### config.mk
export PLATFORM = ihp-sg13g2
export DESIGN_NAME = alu_op_issuer
export DESIGN_NICKNAME = d
export VERILOG_FILES = /design/src/rtl/alu_op_issuer.sv
export SDC_FILE = /design/constraint.sdc
export NUM_CORES = 1
export LEC_CHECK = 0
export BUFFER_PORTS_ARGS = -buffer_cell sg13g2_buf_2
export CAP_MARGIN = 20
export CORE_MARGIN = 24
export CORE_UTILIZATION = 55
export CTS_CLUSTER_DIAMETER = 30
export CTS_CLUSTER_SIZE = 8
export DETAILED_ROUTE_END_ITERATION = 6
export HOLD_SLACK_MARGIN = 0.1
export PLACE_DENSITY = 0.81
export SLEW_MARGIN = 20
export SYNTH_ARGS = -nofsm -noshare
export SYNTH_HDL_FRONTEND = slang
export SYNTH_SLANG_ARGS = --single-unit
### constraint.sdc
create_clock -name clk -period 1.6 [get_ports clk]
set_clock_uncertainty 0.15 [all_clocks]
set_input_delay 0.16 -clock clk [delete_from_list [all_inputs] [get_ports clk]]
set_output_delay 0.16 -clock clk [all_outputs]
set_load 0.01 [all_outputs]
### src/rtl/alu_op_issuer.sv
// Issues requests to a registered ALU, tracks them through its fixed latency and
// returns results in order through a credit-limited first-word fall-through FIFO.
module alu_op_issuer #(
  parameter int unsigned WIDTH   = 8,
  parameter int unsigned OPW     = 3,
  parameter int unsigned TAGW    = 4,
  parameter int unsigned ALU_LAT = 1,
  parameter int unsigned DEPTH   = 4
) (
  input  logic             clk,
  input  logic             reset,
  input  logic             req_valid,
  output logic             req_ready,
  input  logic [WIDTH-1:0] req_a,
  input  logic [WIDTH-1:0] req_b,
  input  logic [OPW-1:0]   req_op,
  input  logic [TAGW-1:0]  req_tag,
  output logic [WIDTH-1:0] A,
  output logic [WIDTH-1:0] B,
  output logic [OPW-1:0]   Op,
  input  logic [WIDTH-1:0] R,
  output logic             rsp_valid,
  input  logic             rsp_ready,
  output logic [WIDTH-1:0] rsp_r,
  output logic [TAGW-1:0]  rsp_tag,
  output logic [15:0]      issued_cnt,
  output logic [15:0]      done_cnt
);

  localparam int unsigned PW = $clog2(DEPTH);
  localparam int unsigned CW = $clog2(DEPTH + 1);
  localparam logic [CW:0]   DepthSum = (CW + 1)'(DEPTH);
  localparam logic [CW-1:0] DepthCnt = CW'(DEPTH);

  logic             accept, capture, pop;
  logic [CW-1:0]    inflight_q, inflight_d;
  logic [CW-1:0]    fifo_cnt_q, fifo_cnt_d;
  logic [PW-1:0]    wr_ptr_q, rd_ptr_q;
  logic [WIDTH-1:0] mem_r_q   [DEPTH];
  logic [TAGW-1:0]  mem_tag_q [DEPTH];
  logic [ALU_LAT:0] pipe_vld_q;
  logic [TAGW-1:0]  pipe_tag_q [ALU_LAT+1];
  logic [WIDTH-1:0] a_q, b_q;
  logic [OPW-1:0]   op_q;
  logic [15:0]      issued_q, done_q;

  // Credit counts both in-flight and buffered results, so a pop only frees a slot
  // once fifo_cnt_q has been updated on the following edge.
  always_comb begin
    req_ready  = ({1'b0, inflight_q} + {1'b0, fifo_cnt_q}) < DepthSum;
    accept     = req_valid && req_ready;
    capture    = pipe_vld_q[ALU_LAT];
    rsp_valid  = fifo_cnt_q != '0;
    pop        = rsp_valid && rsp_ready;
    inflight_d = inflight_q + CW'(accept) - CW'(capture);
    fifo_cnt_d = fifo_cnt_q + CW'(capture) - CW'(pop);
  end

  assign A          = a_q;
  assign B          = b_q;
  assign Op         = op_q;
  assign rsp_r      = mem_r_q[rd_ptr_q];
  assign rsp_tag    = mem_tag_q[rd_ptr_q];
  assign issued_cnt = issued_q;
  assign done_cnt   = done_q;

  always_ff @(posedge clk or negedge reset) begin
    if (!reset) begin
      a_q        <= '0;
      b_q        <= '0;
      op_q       <= '0;
      inflight_q <= '0;
      fifo_cnt_q <= '0;
      issued_q   <= '0;
      done_q     <= '0;
    end else begin
      if (accept) begin
        a_q      <= req_a;
        b_q      <= req_b;
        op_q     <= req_op;
        issued_q <= issued_q + 16'd1;
      end
      if (pop) begin
        done_q <= done_q + 16'd1;
      end
      inflight_q <= inflight_d;
      fifo_cnt_q <= fifo_cnt_d;
    end
  end

  // Stage i holds the request whose operands have been on the ALU for i cycles;
  // the last stage lines up with R for that request.
  always_ff @(posedge clk or negedge reset) begin
    if (!reset) begin
      pipe_vld_q <= '0;
      for (int unsigned i = 0; i <= ALU_LAT; i++) begin
        pipe_tag_q[i] <= '0;
      end
    end else begin
      pipe_vld_q    <= {pipe_vld_q[ALU_LAT-1:0], accept};
      pipe_tag_q[0] <= req_tag;
      for (int unsigned i = 1; i <= ALU_LAT; i++) begin
        pipe_tag_q[i] <= pipe_tag_q[i-1];
      end
    end
  end

  always_ff @(posedge clk or negedge reset) begin
    if (!reset) begin
      wr_ptr_q <= '0;
      rd_ptr_q <= '0;
      for (int unsigned i = 0; i < DEPTH; i++) begin
        mem_r_q[i]   <= '0;
        mem_tag_q[i] <= '0;
      end
    end else begin
      if (capture) begin
        mem_r_q[wr_ptr_q]   <= R;
        mem_tag_q[wr_ptr_q] <= pipe_tag_q[ALU_LAT];
        wr_ptr_q            <= wr_ptr_q + PW'(1);
      end
      if (pop) begin
        rd_ptr_q <= rd_ptr_q + PW'(1);
      end
    end
  end

  fifo_no_overflow: assert property (@(posedge clk) disable iff (!reset)
    !(capture && (fifo_cnt_q == DepthCnt)));

endmodule

==> qor.yml, run 1 <==
run_status:
  status: "complete, but fails checks"
  violations: "max-fanout violations"
finish:
  syn_to_final_growth_pct: 27.36
  n_antenna_cell: 0
  drive_gt1_frac: 0.2828
  register_area_um2: 5831
  multi_input_area_um2: 3208
  stdcell_count: 580
  finalNetCount: 608
  n_fill_cell: 626
  design_area_um2: 11910
floorplan:
  io_pins: 100
  die_h_um: 178.4
  chipWidth_um: 178.4
  std_cell_rows: 33
  taps: 0
  start_util: 0.5763
  fp.dieArea_um2: 31820
  coreArea_um2: 16230
sta:
  setup-violations-final: 0
  worst_pin_slew_ns: 0.2928
  final_max_slew_viol_count: 0
  hold_viol: 0
  tns_ns: 0
  slew_headroom: 0.8832
  period_minus_slack_ns: 1.516
  max_freq_mhz: 659.6
  rsz0062_at_grt: "false"
  drv_fanout: 1
  min_period_over_period: 0.9475
critical_path:
  worstPathMaxFanout: 8
  required_ns: 1.29
  end_kind: "output port"
  critPathLaunchType: "flop"
  critPathKind: "flop to output port"
  ff2ff_setup_slack_ns: 0.16
  rr_worst_depth: 5
  cp.arrival_ns: 1.21
clocking:
  cts_tree: "done"
  htree_levels: 5
  clk_pin_slew_worst_paths_ns: 0.04
  cts_buffers: 49
  cts_sinks: 119
  clkLatencyLatePin_ns: 0.42
  clockBufferDepth: 3
  ctsRootBufferMaster: "buf_4"
placement:
  dpl.cell_count: 479
  dp_hpwl_um: 12250
  gp_congestion: 0.5529
  placed_cell_area_um2: 10300
  port_buffers: 99
global_routing:
  gr-max-usage-layer: "Metal2"
  metal3_usage: 0.1125
  grt_use_metal4: 0.0009991
  antenna_found_initial: 0
  grt_pass1_vias: 3919
  grt_pass1_wl_um: 27450
  grt_usage: 0.07687
  overflow: 0
  grt_use_metal2: 0.2047
  grt_max_degree: 17
drt:
  dr_wl_metal4_um: 236
  dr_wl_metal3_um: 7170
  viasPerCell: 6.097
  drt-total-wl_um: 17590
  first_pass_iters: 4
  first_iter_violations: 175
  post_drt_wl_per_cell_um: 30.33
  wl_metal2_um: 10180
  drc: 0
  num_vias: 3536
  drtAntennaViolNets: 0
synth:
  muxShareOfSynthArea: 0.1812
  synth_nets: 396
  synth_area_um2: 9351
  synth_simple_gate_area_share: 0.08401
  synth_compound_area_frac: 0.01260
  synth_comb_area_leader: "multiplexers"
  synth-xor-area-share: 0.06519
  ys_seq_area_frac: 0.6234
  synth-seq-cells: 119
  postSynthCellCount: 361
  yosysWarningCount: 1
  yosysUniqueCellTypes: 35
  avgSynthCellArea_um2: 25.90
pwr:
  pwr-share-clk: 0.210
  powerDensity_nw_per_um2: 958.4
  p_seq_frac: 0.541
  p_sw_frac: 0.2295
  cellLeakagePower_nw: 375.6
  intPower_w: 0.008794
  power_frac_comb: 0.249
  p_sw_w: 0.002619
  ir_drop_mv: 12.44
hold_path:
  hold_class: "flop to flop"
  worstHoldPathCells: 1
job:
  maxCapViolCount: 0
==> layer usage <==
layer   vias to the layer above  share of wire
Metal5                        -              0
Metal4                        0          0.013
Metal3                       36           0.41
Metal2                     1670           0.58
Metal1                     1830              -
==> cells in the final DEF, fill, tap and decap left out, drive strengths merged <==
master	count
nor2	10
nand3b	2
and4	6
nand3	14
xor2	16
dfrbpq	119
a22oi	2
buf	188
mux4	12
inv	18
nand2b	1
nor4	6
o21ai	2
a221oi	1
xnor2	26
nor2b	4
mux2	68
nor3	8
dlygate4sd3	43
a21o	1
or2	1
nand2	10
or3	1
a21oi	5
and2	5
nand4	11
==> cells in the mapped netlist <==
| cell | instances | share of area |
|---|---|---|
| dfrbpq_1 | 119 | 0.62 |
| mux2_1 | 66 | 0.13 |
| xnor2_1 | 26 | 0.040 |
| xor2_1 | 16 | 0.025 |
| nand3_1 | 14 | 0.014 |
| mux4_1 | 12 | 0.049 |
| nand4_1 | 11 | 0.013 |
| inv_1 | 9 | 0.0052 |
| nor2_1 | 9 | 0.0070 |
| buf_1 | 8 | 0.0062 |
| nand2_1 | 8 | 0.0062 |
| nor3_1 | 7 | 0.0068 |
| and2_1 | 5 | 0.0049 |
| and4_1 | 5 | 0.0078 |
| buf_2 | 5 | 0.0049 |
| buf_8 | 5 | 0.013 |
| nor4_1 | 5 | 0.0058 |
| a21oi_1 | 4 | 0.0039 |
| nor2b_1 | 4 | 0.0039 |
| buf_4 | 3 | 0.0047 |
| a22oi_1 | 2 | 0.0023 |
| mux2_2 | 2 | 0.0043 |
| nand2_2 | 2 | 0.0023 |
| nand3b_1 | 2 | 0.0027 |
| o21ai_1 | 2 | 0.0019 |
| a21o_1 | 1 | 0.0014 |
| a21oi_2 | 1 | 0.0016 |
| a221oi_1 | 1 | 0.0016 |
| and4_2 | 1 | 0.0017 |
| nand2b_1 | 1 | 0.00097 |
| nor2_2 | 1 | 0.0012 |
| nor3_2 | 1 | 0.0017 |
| nor4_2 | 1 | 0.0023 |
| or2_1 | 1 | 0.00097 |
| or3_1 | 1 | 0.0014 |
==> worst paths after layout <==
kind                                from             end
max                          rd_ptr_q[0]      rsp_tag[2]
min                          done_cnt[6]     done_cnt[6]
max reg2reg                inflight_q[1]            A[1]
min reg2reg                  done_cnt[6]     done_cnt[6]
max in group asynchronous          reset     done_cnt[7]
min in group asynchronous          reset  issued_cnt[12]
==> cells by family (layout without fill, tap and decap cells) <==
group / count (synthesis) / in the layout
AO/OA/AOI/OAI: 11 / 11
XOR/XNOR: 42 / 42
buffers and inverters: 30 / 249
flip-flops: 119 / 119
multiplexers: 80 / 80
AND/OR/NAND/NOR: 79 / 79
==> metrics by stage <==
stage	hold WS [ns]	power, W	worst slack, ns	utilization
4_1_cts	0.1276	0.01146	0.05942	0.7338
2_1_floorplan	0.03358	0.008024	0.4107	-
6_report	0.1400	0.01141	0.08401	0.7340
3_5_place_dp	0.03422	0.008991	0.09875	0.6346
3_3_place_gp	0.03415	0.008859	0.1764	0.6346
5_1_grt	0.1238	0.01195	0.002031	0.7340
==> what timing repair did <==
action	CTS	global route
setup endpoints to repair	8	15
gates resized for setup	1	2
hold buffers	43	0
hold endpoints to repair	131	0
setup buffers	0	0
==> registers in the layout (all words and copies together), names as in the netlist, 3 cells and up <==
register and flops:
mem_r_q 32, done_cnt 16, issued_cnt 16, mem_tag_q 16, A 8, B 8
pipe_tag_q 8, Op 3, fifo_cnt_q 3, inflight_q 3
==> power groups by stage <==
stage	sequential, W	combinational, W	clock (W)
floorplan	0.00605	0.00198	0
global placement	0.00614	0.00272	0
detailed placement	0.00620	0.00279	0
CTS	0.00616	0.00288	0.00241
global route	0.00626	0.00310	0.00259
finish	0.00617	0.00284	0.00240
==> critical path, stage by stage, from the launching register on <==
cell and delay [ns]:
dfrbpq_2 0.28, buf_8 0.16, mux4_1 0.26, buf_2 0.10
==> final cells by class <==
type / count / share of cell area
clock buffers: 49 / 0.07191
repair buffers: 182 / 0.1609
clock inverters: 9 / 0.004113
flip-flops and latches: 119 / 0.4896
inverters: 9 / 0.004113
multi-input cells: 212 / 0.2693
(Power assumes the default switching activity.)
==> run 2, diff against run 1 <==
==> constraint.sdc (replaced) <==
create_clock -name clk -period 1.6 [get_ports clk]
set_clock_uncertainty 0.15 [all_clocks]
set_input_delay 0.08 -clock clk [delete_from_list [all_inputs] [get_ports clk]]
set_output_delay 0.08 -clock clk [all_outputs]
set_load 0.01 [all_outputs]
==> qor.yml, run 2 (synthesis gave the netlist of run 1 again) <==
run_status:
  violations: "max-fanout violations"
  status: "complete, but fails checks"
sta:
  rsz0062_at_grt: "false"
  slew_headroom: 0.8922  # +0.008992
  worst_pin_slew_ns: 0.2703  # -0.02255 ns
  final_max_slew_viol_count: 0  # unchanged
  period_minus_slack_ns: 1.479  # -0.03688 ns
  tns_ns: 0  # unchanged
  setup-violations-final: 0  # unchanged
  setup_ws_ns: 0.1209  # +0.03688 ns
  hold_viol: 0  # unchanged
  max_freq_mhz: 676.1  # +2.5%
  min_period_over_period: 0.9244  # -0.02305
  drv_fanout: 1  # unchanged
clocking:
  cts_sinks: 119  # unchanged
  cts_setup_buffers: 0  # unchanged
  clkLatencyLatePin_ns: 0.42  # about the same
  cts_buffers: 49  # unchanged
  cts_tree: "done"
  clk_pin_slew_worst_paths_ns: 0.03  # about the same
  htree_levels: 5  # unchanged
  clockBufferDepth: 3  # unchanged
  ctsRootBufferMaster: "buf_4"
pwr:
  p_sw_frac: 0.2318  # +0.002368
  ir_drop_mv: 19.03  # +53%
  power_frac_comb: 0.257  # +0.008
  p_seq_frac: 0.535  # -0.006
  pwr-share-clk: 0.208  # -0.002
  intPower_w: 0.008829  # +0.40%
  p_sw_w: 0.002665  # +1.7%
  powerDensity_nw_per_um2: 926.0  # -3.4%
  cellLeakagePower_nw: 358.2  # -4.6%
critical_path:
  rr_worst_depth: 5  # unchanged
  max_stage_delay_ns: 0.28  # about the same
  cp.arrival_ns: 1.25  # +0.04 ns
  cpMostUsedCell: "buf_2"
  critPathLaunchType: "flop"
  end_kind: "output port"
  critPathKind: "flop to output port"
  required_ns: 1.37  # +0.08 ns
  crit_buf_inv: 2  # unchanged
  cp_num_cells: 3  # unchanged
  worstPathCellList: "buf_2, mux4_1, buf_2"
  critPathTopFamily: "buffers and inverters"
  worstPathMaxFanout: 6  # -2
  critPathSlowestCell: "mux4_1"
hold_path:
  worstHoldPathCells: 1  # unchanged
  hold_class: "flop to flop"
finish:
  largest_reg_flops: 32  # unchanged
  n_antenna_cell: 0  # unchanged
  n_fill_cell: 576  # -8.0%
  drive_gt1_frac: 0.2655  # -0.01729
  final_common_cell: "dfrbpq_1"
  register_area_um2: 5831  # unchanged
  multi_input_area_um2: 3208  # unchanged
  regMostFlops: "mem_r_q"
  syn_to_final_growth_pct: 32.73
  finalNetCount: 642  # +5.6%
  post-route-util: 0.7650  # +0.03097
  design_area_um2: 12410  # +4.2%
  layout_common_cells: "118 x dfrbpq_1, 104 x buf_2, 73 x dlygate4sd3_1, 66 x mux2_1, 39 x buf_1"
  stdcell_count: 614  # +5.9%
floorplan:
  taps: 0  # unchanged
  io_pins: 100  # unchanged
  chipWidth_um: 178.4  # unchanged
  fp.dieArea_um2: 31820  # unchanged
  coreArea_um2: 16230  # unchanged
  start_util: 0.5763  # unchanged
  std_cell_rows: 33  # unchanged
  die_h_um: 178.4  # unchanged
drt:
  post_drt_wl_per_cell_um: 30.10  # -0.77%
  drc: 0  # unchanged
  drtAntennaViolNets: 0  # unchanged
  viasPerCell: 6.077  # -0.33%
  drt-total-wl_um: 18480  # +5.0%
  first_iter_violations: 158  # -9.7%
  num_vias: 3731  # +5.5%
  first_pass_iters: 4  # unchanged
job:
  maxCapViolCount: 0  # unchanged
placement:
  dpl.cell_count: 483  # +0.84%
  pre_cts_ws_ns: 0.06925  # -0.02950 ns
  gp_congestion: 0.5467  # -1.1%
  placed_cell_area_um2: 10310  # +0.11%
  dp_hpwl_um: 12180  # -0.55%
  port_buffers: 99  # unchanged
global_routing:
  overflow: 0  # unchanged
  antenna_found_initial: 0  # unchanged
  grt_pass1_wl_um: 28510  # +3.9%
  grt_usage: 0.08015  # +0.003281
  grt_max_degree: 17  # unchanged
  grt_pass1_vias: 4077  # +4.0%
## run 2: cell count changes in the layout (fill, tap and decap cells not counted), sizes merged
cell / delta
buf: +4
dlygate4sd3: +30
## run 2: repair_timing
action | in CTS | in global routing
gates resized for setup | 2 | 2
hold buffers | 72 | 1
setup endpoints to repair | 6 | 12
hold endpoints to repair | 144 | 2
cloned | 0 | 0
## run 2: cell type report
type / instances / share of cell area
flip-flops and latches: 119 / 0.4698
multi-input cells: 212 / 0.2584
repair buffers: 216 / 0.1949
clock buffers: 49 / 0.06900
clock inverters: 9 / 0.003947
inverters: 9 / 0.003947
## run 2: power groups by stage
stage                     Sequential [W]  Clock, W  Combinational (W)
after floorplan                  0.00605         0            0.00198
after global placement           0.00612         0            0.00273
after detailed placement         0.00617         0            0.00281
after CTS                        0.00615   0.00240            0.00295
after global routing             0.00626   0.00257            0.00318
final                            0.00615   0.00239            0.00295
## run 2: through the flow
stage | hold WS [ns] | power (W)
after floorplan | -0.03777 | 0.008024
after global placement | 0.02178 | 0.008852
after detailed placement | 0.02260 | 0.008979
after CTS | 0.1056 | 0.01150
after global routing | 0.1588 | 0.01201
final | 0.1290 | 0.01149
## run 2: path summary, 6_finish.rpt
check | start | to | slack (ns)
hold reg to reg | done_cnt[15] | done_cnt[15] | 0.13
setup reg to reg | inflight_q[1] | B[2] | 0.13
min in group asynchronous | reset | B[7] | 0.23
max in group asynchronous | reset | A[3] | 0.64
setup / recovery | rd_ptr_q[0] | rsp_tag[1] | 0.12
hold / removal | done_cnt[15] | done_cnt[15] | 0.13
## run 2: layer usage
layer | vias to the layer above | routed length (um) | GRT usage
Metal3 | 83 | 7336 | 0.1150
Metal4 | 6 | 466 | 0.001856
Metal2 | 1746 | 10650 | 0.2157
Metal5 | - | 23 | 0
Metal1 | 1896 | - | -
==> run 3, diff against run 2 <==
Settings changed: CORE_UTILIZATION 55 to 30, PLACE_DENSITY 0.81 to default.
==> qor.yml, run 3 (synthesis gave the netlist of run 1 again) <==
placement:
  gp_congestion: 0.5429  # -0.70%
  dpl.cell_count: 478  # -1.0%
  dp_hpwl_um: 12960  # +6.4%
  placed_cell_area_um2: 10310  # about the same
  pre_cts_ws_ns: 0.1981  # +0.1289 ns
  port_buffers: 99  # unchanged
sta:
  drv_fanout: 1  # unchanged
  min_period_over_period: 0.9524  # +0.02794
  slew_headroom: 0.8807  # -0.01153
  hold_viol: 0  # unchanged
  max_freq_mhz: 656.3  # -2.9%
  worst_pin_slew_ns: 0.2992  # +0.02891 ns
  worst_hold_slack_ns: 0.1204  # -0.008560 ns
  setup-violations-final: 0  # unchanged
  setup_ws_ns: 0.07619  # -0.04470 ns
  period_minus_slack_ns: 1.524  # +0.04470 ns
  final_max_slew_viol_count: 0  # unchanged
pwr:
  power.total_w: 0.01322  # +15%
  pwr-share-clk: 0.312  # +0.104
  powerDensity_nw_per_um2: 1040  # +12%
  p_sw_frac: 0.2162  # -0.01564
  ir_drop_mv: 10.46  # -45%
  p_seq_frac: 0.465  # -0.070
  intPower_w: 0.01036  # +17%
  power_frac_comb: 0.222  # -0.035
  cellLeakagePower_nw: 1233  # +240%
  p_sw_w: 0.002858  # +7.2%
finish:
  design_area_um2: 12700  # +2.4%
  layout_common_cells: "119 x dfrbpq_1, 104 x buf_2, 66 x mux2_1, 47 x dlygate4sd3_1, 42 x buf_1"
  syn_to_final_growth_pct: 35.86
  stdcell_count: 593  # -3.4%
  n_antenna_cell: 0  # unchanged
  regMostFlops: "mem_r_q"
  drive_gt1_frac: 0.2782  # +0.01277
  final_common_cell: "dfrbpq_1"
  finalNetCount: 621  # -3.3%
  largest_reg_flops: 32  # unchanged
clocking:
  ctsRootBufferMaster: "buf_8"
  cts_buffers: 49  # unchanged
  clockBufferDepth: 3  # unchanged
  clk_pin_slew_worst_paths_ns: 0.02  # about the same
  htree_levels: 5  # unchanged
  cts_sinks: 119  # unchanged
  cts_tree: "done"
  clkLatencyLatePin_ns: 0.36  # -0.06 ns
floorplan:
  taps: 0  # unchanged
  coreArea_um2: 30630  # +89%
  io_pins: 100  # unchanged
  fp.dieArea_um2: 50420  # +58%
  chipWidth_um: 224.6  # +26%
  start_util: 0.3053  # -0.2710
  die_h_um: 224.6  # +26%
  std_cell_rows: 46  # +39%
drt:
  first_pass_iters: 4  # unchanged
  drc: 0  # unchanged
  dr_wl_metal4_um: 60  # -87%
  highest_layer: "Metal4"
  viasPerCell: 5.798  # -4.6%
  wl_metal2_um: 9343  # -12%
  drt-total-wl_um: 17840  # -3.5%
  post_drt_wl_per_cell_um: 30.08  # about the same
  dr_wl_metal3_um: 8431  # +15%
  drtAntennaViolNets: 0  # unchanged
  num_vias: 3438  # -7.9%
  first_iter_violations: 82  # -48%
global_routing:
  grt_usage: 0.04798  # -0.03217
  grt_pass1_wl_um: 27310  # -4.2%
  grt_pass1_vias: 3847  # -5.6%
  grt_max_degree: 17  # unchanged
  overflow: 0  # unchanged
  antenna_found_initial: 0  # unchanged
critical_path:
  cp.arrival_ns: 1.62  # +0.37 ns
  worstPathCellList: "nand3_1, a21o_2, nand2_2, mux2_1, dlygate4sd3_1"
  max_stage_delay_ns: 0.38  # +0.10 ns
  critPathKind: "flop to flop"
  end_kind: "flop"
  worstPathMaxFanout: 8  # +2
  required_ns: 1.69  # +0.32 ns
  critPathLaunchType: "flop"
  critPathSlowestCell: "dlygate4sd3_1"
run_status:
  status: "complete, but fails checks"
  violations: "max-fanout violations"
hold_path:
  hold_class: "primary input to flop"
job:
  maxCapViolCount: 0  # unchanged
==> run 3: cell count changes in the layout (fill, tap and decap cells not counted) <==
| cell | change |
|---|---|
| a21o_1 | -1 |
| a21o_2 | +1 |
| buf_1 | +3 |
| buf_16 | +16 |
| buf_4 | -33 |
| buf_8 | +19 |
| dfrbpq_1 | +1 |
| dfrbpq_2 | -1 |
| dlygate4sd3_1 | -26 |
==> run 3: power by group through the flow <==
stage               combinational, W  clock [W]  sequential (W)
global route                 0.00320    0.00435         0.00625
global placement             0.00281          0         0.00615
detailed placement           0.00283          0         0.00619
finish                       0.00294    0.00413         0.00615
floorplan                    0.00198          0         0.00605
CTS                          0.00296    0.00418         0.00616
==> run 3: worst paths after layout <==
check | end | from | slack [ns] | cells after the start
min in group asynchronous | pipe_tag_q[1] | reset | 0.16 | 2
hold reg to reg | done_cnt[15] | done_cnt[15] | 0.13 | 1
setup reg to reg | B[6] | inflight_q[1] | 0.08 | 5
hold / removal | B[1] | req_b[1] | 0.12 | 3
max in group asynchronous | A[2] | reset | 0.60 | 4
setup / recovery | B[6] | inflight_q[1] | 0.08 | 5
==> run 3: final cells by class <==
cell class / instances / area (um^2)
Fill cell: 1784 / 17930
Sequential cell: 119 / 5830
Multi-Input combinational cell: 212 / 3210
Timing Repair Buffer: 195 / 2063
Clock buffer: 49 / 1504
Clock inverter: 9 / 48.99
Inverter: 9 / 48.99
==> run 3: what timing repair did <==
item	4_1_cts	5_1_grt
endpoints found under the setup margin	0	2
hold endpoints to repair	130	2
hold buffers	45	2
setup buffers	0	10
resized for setup	0	1
==> run 3: per-stage QoR <==
| stage | TNS [ns] | utilization |
|---|---|---|
| floorplan | 0 | - |
| global placement | 0 | 0.3366 |
| detailed placement | 0 | 0.3366 |
| CTS | 0 | 0.4113 |
| global route | -0.0007111 | 0.4148 |
| finish | 0 | 0.4148 |
==> run 3: per-layer routing <==
| metal | vias to the layer above | track usage |
|---|---|---|
| Metal5 | - | 0 |
| Metal4 | 0 | 0 |
| Metal3 | 15 | 0.08222 |
| Metal2 | 1568 | 0.1127 |
| Metal1 | 1855 | - |
==> run 3: critical path: cells and delay by family (launching register included) <==
family	cells	cell delay (ns)
buffers and inverters	1	0.38
DFF	1	0.25
and+or+nand+nor	2	0.23
AOI/OAI and AO/OA	1	0.22
muxes	1	0.18
